`config.mk`:
```
export PLATFORM = ihp-sg13g2
export DESIGN_NAME = hci_mem_rr_arbiter
export DESIGN_NICKNAME = d
export VERILOG_FILES = /design/src/rtl/hci_mem_rr_arbiter.sv
export SDC_FILE = /design/constraint.sdc
export NUM_CORES = 1
export LEC_CHECK = 0
export BUFFER_PORTS_ARGS = -buffer_cell sg13g2_buf_2
export CAP_MARGIN = 30
export CELL_PAD_IN_SITES_DETAIL_PLACEMENT = 1
export CELL_PAD_IN_SITES_GLOBAL_PLACEMENT = 1
export CORE_MARGIN = 24
export CORE_UTILIZATION = 20
export DETAILED_ROUTE_END_ITERATION = 16
export PLACE_DENSITY = 0.89
export SLEW_MARGIN = 20
export SYNTH_ARGS = -nofsm -noshare
export SYNTH_HDL_FRONTEND = slang
export SYNTH_SLANG_ARGS = --single-unit
export TNS_END_PERCENT = 30
```
`constraint.sdc`:
```
create_clock -name clk_i -period 1.6 [get_ports clk_i]
set_input_delay 0.32 -clock clk_i [delete_from_list [all_inputs] [get_ports clk_i]]
set_output_delay 0.32 -clock clk_i [all_outputs]
set_load 0.01 [all_outputs]
```
`src/rtl/hci_mem_rr_arbiter.sv`:
```
// Round-robin arbiter sharing one hci_mem target between N_INIT initiators.
// Grant is combinational; the selection is held while the target stalls, and read responses return after RLAT cycles.
module hci_mem_rr_arbiter #(
  parameter int unsigned N_INIT = 4,
  parameter int unsigned AW     = 32,
  parameter int unsigned DW     = 32,
  parameter int unsigned UW     = 1,
  parameter int unsigned RLAT   = 1,
  parameter int unsigned IW     = (N_INIT > 1) ? $clog2(N_INIT) : 1
) (
  input  logic                     clk_i,
  input  logic                     rst_ni,
  input  logic                     clear_i,
  input  logic [N_INIT-1:0]        in_req_i,
  output logic [N_INIT-1:0]        in_gnt_o,
  input  logic [N_INIT*AW-1:0]     in_add_i,
  input  logic [N_INIT-1:0]        in_wen_i,
  input  logic [N_INIT*DW-1:0]     in_data_i,
  input  logic [N_INIT*DW/8-1:0]   in_be_i,
  input  logic [N_INIT*UW-1:0]     in_user_i,
  output logic [N_INIT-1:0]        in_r_valid_o,
  output logic [DW-1:0]            in_r_data_o,
  output logic [UW-1:0]            in_r_user_o,
  output logic                     out_req_o,
  input  logic                     out_gnt_i,
  output logic [AW-1:0]            out_add_o,
  output logic                     out_wen_o,
  output logic [DW-1:0]            out_data_o,
  output logic [DW/8-1:0]          out_be_o,
  output logic [IW-1:0]            out_id_o,
  output logic [UW-1:0]            out_user_o,
  input  logic [DW-1:0]            out_r_data_i,
  input  logic [UW-1:0]            out_r_user_i
);

  localparam int unsigned   BW    = DW / 8;
  localparam int unsigned   IW1   = IW + 1;
  localparam logic [IW:0]   N_EXT = IW1'(N_INIT);
  localparam logic [IW-1:0] LAST  = IW'(N_INIT - 1);

  typedef enum logic {UNLOCKED, LOCKED} state_e;

  state_e        state_q, state_d;
  logic [IW-1:0] ptr_q, ptr_d;
  logic [IW-1:0] lock_idx_q, lock_idx_d;
  logic [IW-1:0] scan_idx, winner, winner_inc;
  logic [IW:0]   scan_pos;
  logic          scan_found;
  logic          hs;

  logic [RLAT-1:0] pipe_vld_q;
  logic [IW-1:0]   pipe_idx_q [RLAT];

  // Scan ptr, ptr+1, ... with wrap; first requester wins.
  always_comb begin
    scan_idx   = ptr_q;
    scan_pos   = '0;
    scan_found = 1'b0;
    for (int k = 0; k < N_INIT; k++) begin
      scan_pos = {1'b0, ptr_q} + IW1'(k);
      if (scan_pos >= N_EXT) scan_pos = scan_pos - N_EXT;
      if (!scan_found && in_req_i[scan_pos[IW-1:0]]) begin
        scan_idx   = scan_pos[IW-1:0];
        scan_found = 1'b1;
      end
    end
  end

  assign winner     = (state_q == LOCKED) ? lock_idx_q : scan_idx;
  assign winner_inc = (winner == LAST) ? '0 : winner + 1'b1;
  assign out_req_o  = (state_q == LOCKED) ? in_req_i[lock_idx_q] : |in_req_i;
  assign hs         = out_req_o & out_gnt_i;
  assign out_id_o   = winner;

  always_comb begin
    out_add_o  = '0;
    out_wen_o  = 1'b0;
    out_data_o = '0;
    out_be_o   = '0;
    out_user_o = '0;
    in_gnt_o   = '0;
    for (int i = 0; i < N_INIT; i++) begin
      if (winner == IW'(i)) begin
        out_add_o   = in_add_i[i*AW +: AW];
        out_wen_o   = in_wen_i[i];
        out_data_o  = in_data_i[i*DW +: DW];
        out_be_o    = in_be_i[i*BW +: BW];
        out_user_o  = in_user_i[i*UW +: UW];
        in_gnt_o[i] = hs;
      end
    end
  end

  always_comb begin
    state_d    = state_q;
    ptr_d      = ptr_q;
    lock_idx_d = lock_idx_q;
    case (state_q)
      UNLOCKED: begin
        if (hs) begin
          ptr_d = winner_inc;
        end else if (out_req_o) begin
          state_d    = LOCKED;
          lock_idx_d = winner;
        end
      end
      LOCKED: begin
        if (hs) begin
          state_d = UNLOCKED;
          ptr_d   = winner_inc;
        end else if (!out_req_o) begin
          // Initiator withdrew without a grant: release, keep fairness pointer.
          state_d = UNLOCKED;
        end
      end
      default: state_d = UNLOCKED;
    endcase
  end

  always_ff @(posedge clk_i or negedge rst_ni) begin
    if (!rst_ni) begin
      state_q    <= UNLOCKED;
      ptr_q      <= '0;
      lock_idx_q <= '0;
    end else if (clear_i) begin
      state_q    <= UNLOCKED;
      ptr_q      <= '0;
      lock_idx_q <= '0;
    end else begin
      state_q    <= state_d;
      ptr_q      <= ptr_d;
      lock_idx_q <= lock_idx_d;
    end
  end

  always_ff @(posedge clk_i or negedge rst_ni) begin
    if (!rst_ni) begin
      pipe_vld_q <= '0;
      for (int k = 0; k < RLAT; k++) pipe_idx_q[k] <= '0;
    end else if (clear_i) begin
      pipe_vld_q <= '0;
      for (int k = 0; k < RLAT; k++) pipe_idx_q[k] <= '0;
    end else begin
      for (int k = RLAT - 1; k > 0; k--) begin
        pipe_vld_q[k] <= pipe_vld_q[k-1];
        pipe_idx_q[k] <= pipe_idx_q[k-1];
      end
      pipe_vld_q[0] <= hs & out_wen_o;
      pipe_idx_q[0] <= winner;
    end
  end

  always_comb begin
    in_r_valid_o = '0;
    if (pipe_vld_q[RLAT-1]) in_r_valid_o[pipe_idx_q[RLAT-1]] = 1'b1;
  end

  assign in_r_data_o = out_r_data_i;
  assign in_r_user_o = out_r_user_i;

endmodule

```
Word level (Yosys, flattened, before mapping):

Index checks and enable logic that the tools add are counted.
Widths: inputs -> output; s select.

* flip-flop bits (word level): 8
* input port bits: 321
* output and inout port bits: 114
* logic and storage cells: 105

* $add $sub $neg: 8
* magnitude comparators: 11
* equal/unequal tests: 5
* multiplexer cells: 62
* bitwise logic cells: 2
* reductions and logical operators: 12

Operators with widths (count)
* $mux 32: 8
* $mux 2: 17
* $mux 1: 26
* $mux 4: 5
* $lt 2x3->1 const B: 6
* $bmux 1 s2: 5
* $ge 3x3->1 const B: 3
* $sub 2x1->2 const B: 4
* $add 2x2->3 const B: 2
* $eq 2x2->1 const B: 2
* $logic_and 1x1->1: 4
* $ne 2x2->1 const B: 2
* $reduce_bool 2->1: 2
* $reduce_or 4->1: 1
* $add 2x1->3 const B: 1
* $ge 2x3->1 const B: 1
* $logic_not 1->1: 3
* $reduce_and 3->1: 1
* $add 2x1->2 const B: 1
* $and 1x1->1: 2
* $demux 1 s2: 1
* $eq 2x1->1 const B: 1
* $ge 2x1->1 const B: 1
* $logic_not 2->1: 1

Longest topological paths before layout:

Gate-level depths: netlist (run 1).

* depth after elaboration: 22
* depth in mapped cells: 10
* gate-level depth less buffers: 7

Least setup slack after synthesis (run 1):

No wires, ideal clock.

* kind: input to output
* start point: in in_req_i[1]
* end point: out out_add_o[10]
* arrival time: 1.329 ns
* required time: 1.280 ns
* path slack: -0.049 ns
* cell stages on the path: 9
* path buffers: 3
* cell sequence: buf_8 or2_1 mux2_1 a221oi_1 nor2_1 buf_4 inv_8 buf_16 mux4_1

* longest elaborated chain between the ends: 18
* elaborated cells between the ends (all ways): 30
* those cells by class: 3 x eq/ne; 20 x mux; 7 x reduce/logical

Ends and longest elaborated chain
* start, declared: RTL line 14 `input logic [N_INIT-1:0] in_req_i,`
* $bmux 1 s2: RTL line 62 `if (!scan_found && in_req_i[scan_pos[IW-1:0]]) begin`
* $mux 1 (implied by the code): RTL line 62
* $mux 1: RTL line 62
* $logic_not 1->1: RTL line 62
* $logic_and 1x1->1: RTL line 62
* $mux 1: RTL line 62
* $logic_not 1->1: RTL line 62
* $logic_and 1x1->1: RTL line 62
* $mux 1: RTL line 62
* $logic_not 1->1: RTL line 62
* $logic_and 1x1->1: RTL line 62
* $mux 2 *: RTL line 62
* $mux 2 *: RTL line 69 `assign winner = (state_q == LOCKED) ? lock_idx_q : scan_idx;`
* $logic_not 2->1: RTL line 83 `if (winner == IW'(i)) begin`
* $mux 32 (3 in series): RTL line 83
* $mux 32 *: RTL line 83
* end, declared: RTL line 26 `output logic [AW-1:0] out_add_o,`

Mark *: on every way between the ends. The rest lies on a longest branch, timed or not. The select of a mux whose other input is x is not followed.

Final worst setup path (run 1):

* start point: in in_req_i[1]
* end point: out out_data_o[2]

* longest elaborated chain between the ends: 18
* elaborated cells between the ends (all ways): 30
* those cells by class: 3 x eq/ne; 20 x mux; 7 x reduce/logical

Ends and longest elaborated chain
* $bmux 1 s2: RTL line 62
* $mux 1 (implied by the code): RTL line 62
* $mux 1: RTL line 62
* $logic_not 1->1: RTL line 62
* $logic_and 1x1->1: RTL line 62
* $mux 1: RTL line 62
* $logic_not 1->1: RTL line 62
* $logic_and 1x1->1: RTL line 62
* $mux 1: RTL line 62
* $logic_not 1->1: RTL line 62
* $logic_and 1x1->1: RTL line 62
* $mux 2 *: RTL line 62
* $mux 2 *: RTL line 69
* $logic_not 2->1: RTL line 83
* $mux 32 (3 in series): RTL line 83
* $mux 32 *: RTL line 83
* end, declared: RTL line 28 `output logic [DW-1:0] out_data_o,`

Marks and branches as above.

==> run summary, run 1 <==
Crit. End Element: output port
Syn. warnings: 1
layout cell share with drive strength beyond 1: 68.73%
worst reg2reg path depth: 10
Critical Path RT: 1.28 ns
DIE WIDTH: 198.8 um
CP Launch Type: input pin
Pins Over Slew Limit: 0
clk sink count: 8
clk buf depth: 2
Initial Util: 20.46%
Crit-path slowest cell: mux4_1
CP Cell Sequence: buf_16 > or2_1 > mux2_1 > a221oi_1 > buf_2 > nor2_2 > buf_8 > inv_16 > buf_16 > mux4_1 > buf_2
hpwl dp: 27.15 mm
Avg Inst Size Synth: 20.57 um^2
RSZ-0062 raised after global routing: true
Tcrit/Tclk final: 111.7%
Pwr Density: 299.3 mW/mm^2
DR pass1 iterations: 4
GRT busiest layer: Metal2
Setup WS post-layout: -0.1870 ns
Post-Synthesis Net Count: 542
Max Cap Violations: 0
RD Place Congestion: 0.6600
Setup CP Type: in -> out
failing checks: negative setup slack
Worst Setup EP: out_data_o[2]
Metal3 usage: 15.46%
Hold-fix buffers, CTS: 0
maximum number of pins on one net before global-route repair: 9
Worst slew margin: 90.00%
Synth Cell Area: 0.004545 mm^2
Antenna Nets Post-Route: 0
Layout Nets: 937
Hold Violations, Final: 0
grt Metal4 use: 0.2373%
reg2reg setup slack: 0.24 ns
Routed Wire Length: 29.54 mm
max incr delay on CP: 0.22 ns
Bufs and invs on worst path: 6
#FFs+latches synth: 8
PortBufs: 368
ant diodes: 0
Setup-failing EPs final: 72
Distinct cells, synth: 32
Final Power: 2560 uW
global route overflow: 0
Core Region: 0.02222 mm^2
first-pass GRT wire length: 38.73 mm
final instance area: 0.008555 mm^2
Metal2 Resource Use GR: 22.76%
Worst-Skew Late Latency: 0.12 ns
row count: 39
min Tclk post-route: 1.787 ns
well tap count: 0
f_max: 559.6 MHz
Inserted Clock Buffers: 3
die height: 198.8 um
critical path depth in cells: 11
CTS tree: built
Detailed Route Iter0 Violations: 180
final design utilization: 38.50%
Vias: 3,549
Mapped Cells: 221
All-Layer GR Usage: 9.414%
Slew @ Worst Pin: 0.2506 ns
crit-path max FO: 7
reg2reg end: pipe_vld_q
Worst Setup SP: in_req_i[1]
Max Clock Skew: 0.001065 ns
routed length per placed instance: 48.11 um
max-fanout violation count: 0
main flop type after synthesis: dfrbpq_1
Top delay family on crit path: buffers and inverters
Crit Reg-Reg Startpoint: ptr_q[1]
worst vdd ir: 3260 uV
CTS H-tree depth: 1
Cell Area, Placed: 0.007933 mm^2
Lkg Pwr: 0.8720 uW
status: finished, violations left
vias in the first global route: 4,050
die footprint: 0.03950 mm^2
clock-pin slew on the worst setup and hold paths: 0.02 ns
hold crit path type: in -> reg
Residual DRC: 0
Arr. time, crit path: 1.47 ns
number of I/O pins: 435
post-synthesis sequential area ratio: 8.623%
vias per cell: 5.780
initial antenna violation count: 0
root buffer cell: buf_8
Area Growth Syn to Fin: 88.22%
cells in the final DEF (no fill, tap or decap), drive strengths merged, types with 2 or more instances in the layout:
cell	instances
a21oi	9
a22oi	3
and2	3
and3	2
buf	449
dfrbpq	8
inv	7
mux2	2
mux4	69
nand2	7
nand2b	6
nand3	2
nand3b	3
nand4	2
nor2	18
nor2b	6
nor3	8
o21ai	3
or2	2
cell type report:
cell class / count / area [um^2]
Multi-Input combinational cell: 150 / 3435
Fill cell: 1608 / 13660
Sequential cell: 8 / 391.9
Clock buffer: 3 / 70.76
Inverter: 7 / 72.58
Timing Repair Buffer: 446 / 4585
cell usage after synthesis (5+ instances only):
| library cell | count | area, um^2 |
|---|---|---|
| buf_8 | 9 | 212.3 |
| buf_4 | 5 | 72.58 |
| nor2b_1 | 6 | 54.43 |
| buf_1 | 38 | 275.8 |
| a21oi_1 | 8 | 72.58 |
| inv_1 | 5 | 27.22 |
| dfrbpq_1 | 8 | 391.9 |
| nand2b_1 | 6 | 54.43 |
| nor3_1 | 8 | 72.58 |
| nand2_1 | 7 | 50.80 |
| mux4_1 | 69 | 2629 |
| nor2_1 | 17 | 123.4 |
worst reg2reg max path: stages (launching register included):
cell and delay, ns:
dfrbpq_1 0.20, inv_1 0.06, mux2_1 0.18, a221oi_1 0.14, buf_2 0.12, buf_1 0.07
buf_1 0.07, nand3b_1 0.10, nor2_1 0.07, buf_1 0.07, nor4_1 0.13
worst min-delay path by stage:
| stage | endpoint | from | cells after the start |
|---|---|---|---|
| after floorplan | ptr_q[1] | ptr_q[1] | 2 |
| after global placement | ptr_q[1] | ptr_q[1] | 3 |
| after detailed placement | ptr_q[1] | ptr_q[1] | 3 |
| after CTS | pipe_idx_q[1] | clear_i | 2 |
| after global routing | pipe_idx_q[0] | clear_i | 2 |
| final | pipe_idx_q[1] | clear_i | 2 |
stage by stage:
step / instances / setup TNS, ns / worst slack [ns] / hold slack [ns]
5_1_grt: 614 / -16.28 / -0.2620 / 0.3348
6_report: 614 / -9.907 / -0.1870 / 0.3305
4_1_cts: 609 / -13.97 / -0.2308 / 0.3280
3_3_place_gp: 601 / -14.13 / -0.2207 / 0.3900
2_1_floorplan: 221 / -0.5119 / -0.04284 / 0.3026
3_5_place_dp: 601 / -17.07 / -0.3199 / 0.4076
per-layer routing:
| metal | wire length (um) | part of all wire, % |
|---|---|---|
| Metal5 | 0 | 0 |
| Metal2 | 15830 | 54 |
| Metal3 | 13240 | 45 |
| Metal4 | 469 | 1.6 |
cell families (layout without fill, tap and decap cells):
family | after synthesis | after routing | share of synthesized area [%]
AO/OA/AOI/OAI | 17 | 17 | 3.830
flip-flops | 8 | 8 | 8.623
buffers and inverters | 63 | 456 | 16.69
multiplexers | 71 | 71 | 58.64
AND/OR/NAND/NOR | 60 | 60 | 11.58
XOR/XNOR | 2 | 2 | 0.6387
registers in the layout, indices dropped and copies added, names as in the netlist:
name        count
lock_idx_q      2
pipe_idx_q      2
state_q         1
ptr_q           2
pipe_vld_q      1
what timing repair did:
action,CTS,global route
resized for setup,24,25
pin swaps,8,8
setup endpoints to repair,74,76
gates cloned,0,0
setup buffers,5,5
report_power, final:
group / internal [uW] / switching [uW]
Clock: 137 / 49.3
Sequential: 297 / 13.3
Combinational: 1270 / 788
Total: 1710 / 850
Power figures use the tool's default switching activity.
==> run 2, diff against run 1 <==
Settings changed: ABC_AREA from default to 1, CORE_MARGIN 24 to 17, CORE_UTILIZATION 20 to 19, PLACE_DENSITY 0.89 to 0.87, SKIP_LAST_GASP from default to 1.
==> run summary, run 2 <==
status: finished, violations left
failing checks: negative setup slack
RD Place Congestion: 0.6153
Detailed Route Iter0 Violations: 169
Setup WS post-layout: -0.5973 ns
CP Cell Sequence: buf_16 > inv_16 > nand2_2 > nand3_1 > a21oi_2 > buf_1 > buf_1 > nand2_1 > nand3_1 > nand3_1 > nand2_2 > inv_2 > nand2_2 > buf_4 > buf_4 > nor2b_1 > a21oi_1 > nand2_1 > buf_2
Setup CP Type: reg -> out
dpl cells: 849
post-synthesis sequential area ratio: 7.751%
main flop type after synthesis: dfrbpq_1
row count: 42
die footprint: 0.03888 mm^2
Yosys top cell by area: a22oi_1
Worst-Skew Late Latency: 0.12 ns
reg2reg end: pipe_vld_q
Worst Setup SP: ptr_q[0]
multi-input logic area: 0.003536 mm^2
worst reg2reg path depth: 18
Reg area: 393.7 um^2
clk sink count: 8
hpwl dp: 24.75 mm
Critical Path RT: 1.28 ns
Pins Over Slew Limit: 0
routed length per placed instance: 31.89 um
PortBufs: 368
ant diodes: 0
Crit Reg-Reg Startpoint: ptr_q[0]
Max Cap Violations: 0
hold_ws: 0.3339 ns
die height: 197.2 um
reg2reg setup slack: -0.19 ns
CP Launch Type: flop
Worst Setup EP: out_data_o[1]
Tcrit/Tclk final: 137.3%
max-fanout violation count: 0
DIE WIDTH: 197.2 um
root buffer cell: buf_8
CTS tree: built
Distinct cells, synth: 23
Mapped Cells: 464
most common cell after layout, fill and taps aside: buf_2
All-Layer GR Usage: 8.700%
Synth top cells by count: nand2_1, nor2b_1, a22oi_1
critical path depth in cells: 19
Core Region: 0.02583 mm^2
RSZ-0062 raised after global routing: true
clk buf depth: 2
largest registers: lock_idx_q x2, pipe_idx_q x2, ptr_q x2
Vias: 4,575
post-synthesis xor/xnor area fraction: 0.5742%
well tap count: 0
Antenna Nets Post-Route: 0
Bufs and invs on worst path: 8
CTS H-tree depth: 1
Syn. warnings: 1
Worst slew margin: 91.29%
post-synthesis simple-gate area fraction: 38.33%
post-synth top area share: 14.81%
Top delay family on crit path: simple AND/OR/NAND/NOR gates
Arr. time, crit path: 1.88 ns
final design utilization: 34.08%
DR pass1 iterations: 4
max incr delay on CP: 0.20 ns
Metal2 WL: 14.59 mm
Post-Layout Cell Count: 865
global route overflow: 0
min Tclk post-route: 2.197 ns
number of I/O pins: 435
Area Growth Syn to Fin: 74.07%
Hold-fix buffers, CTS: 0
routed length on Metal3: 12.53 mm
multiplexer area fraction after synthesis: 0%
largest family of logic cells by synthesized area: simple AND/OR/NAND/NOR gates
fillcell total: 2,120
vias in the first global route: 4,824
compound-cell area share of the yosys netlist: 30.16%
most frequent cells in the layout: buf_2, nand2_1, a22oi_1, nor2b_1, a21oi_1
hold crit path type: reg -> reg
Post-Place Worst Slack: -0.6737 ns
Routed Wire Length: 27.58 mm
layout cell share with drive strength beyond 1: 56.42%
#FFs+latches synth: 8
vias per cell: 5.289
initial antenna violation count: 0
maximum number of pins on one net before global-route repair: 9
first-pass GRT wire length: 38.04 mm
Slew @ Worst Pin: 0.2185 ns
Residual DRC: 0
Avg Inst Size Synth: 10.90 um^2
Synth Cell Area: 0.005059 mm^2
Layout Nets: 1,188
Post-Synthesis Net Count: 785
crit-path max FO: 8
Initial Util: 19.58%
Crit-path slowest cell: dfrbpq_2
f_max: 455.1 MHz
cells taking the most area after synthesis: a22oi_1, nor2b_1, buf_8
Hold Violations, Final: 0
clock-pin slew on the worst setup and hold paths: 0.02 ns
WL Metal4: 459 um
Setup-failing EPs final: 80
Crit. End Element: output port
Max Clock Skew: 0.00007813 ns
Inserted Clock Buffers: 3
most frequent cell after synthesis: nand2_1
-- run 2: cell count changes in the layout (fill, tap and decap cells not counted), sizes merged, moves of 7 or more --
| cell | delta |
|---|---|
| nand3 | +14 |
| inv | +7 |
| mux4 | -69 |
| a22oi | +66 |
| a21oi | +62 |
| buf | +19 |
| nand2 | +107 |
| nor2b | +65 |
-- run 2: area by class of cell --
cell class                 count  area share (%)
clock buffer                   3          0.8036
sequential                     8           4.471
inverter                      14           1.257
multi-input combinational    375           40.16
timing repair buffer         465           53.31
-- run 2: cells by family after synthesis --
logic type | count (synthesis)
xor+xnor | 2
buf+inv | 81
flops | 8
compound gates | 148
simple gates | 225
-- run 2: worst min-delay path by stage --
stage | startpoint | endpoint | slack (ns) | cells past startpoint
floorplan | lock_idx_q[0] | lock_idx_q[0] | 0.29 | 2
global placement | lock_idx_q[0] | lock_idx_q[0] | 0.32 | 2
detailed placement | lock_idx_q[0] | lock_idx_q[0] | 0.33 | 2
CTS | lock_idx_q[0] | lock_idx_q[0] | 0.34 | 2
global route | clear_i | state_q | 0.35 | 2
finish | lock_idx_q[0] | lock_idx_q[0] | 0.33 | 2
-- run 2: through the flow --
| stage | cell area [um^2] | TNS [ns] |
|---|---|---|
| final | 8805 | -38.75 |
| after global routing | 8805 | -53.60 |
| after CTS | 8696 | -37.39 |
| after detailed placement | 8486 | -35.42 |
| after global placement | 8479 | -27.96 |
| after floorplan | 5113 | -5.016 |
-- run 2: tightest hold or removal path, delay by kind of cell, from the launching register on --
| kind | cells | cell delay, ns |
|---|---|---|
| buf+inv | 1 | 0.06 |
| compound gates | 1 | 0.07 |
| flops | 1 | 0.17 |
-- run 2: routing by layer --
layer / track usage (%) / vias to the layer above / share of wire (%)
Metal5: 0 / - / 0
Metal4: 0.06824 / 0 / 1.7
Metal3: 14.15 / 83 / 45
Metal2: 21.36 / 2121 / 53
Metal1: - / 2371 / -
-- run 2: repair_timing --
item                                   in CTS  in global routing
gates resized for setup                    15                  7
endpoints found under the hold margin       0                  0
setup endpoints to repair                  79                 82
pin swaps                                   6                 12
setup buffers                               7                  6
Power of run 2 is not shown: default switching activity piles up to over one toggle a cycle in this logic, so the estimate is an artifact.
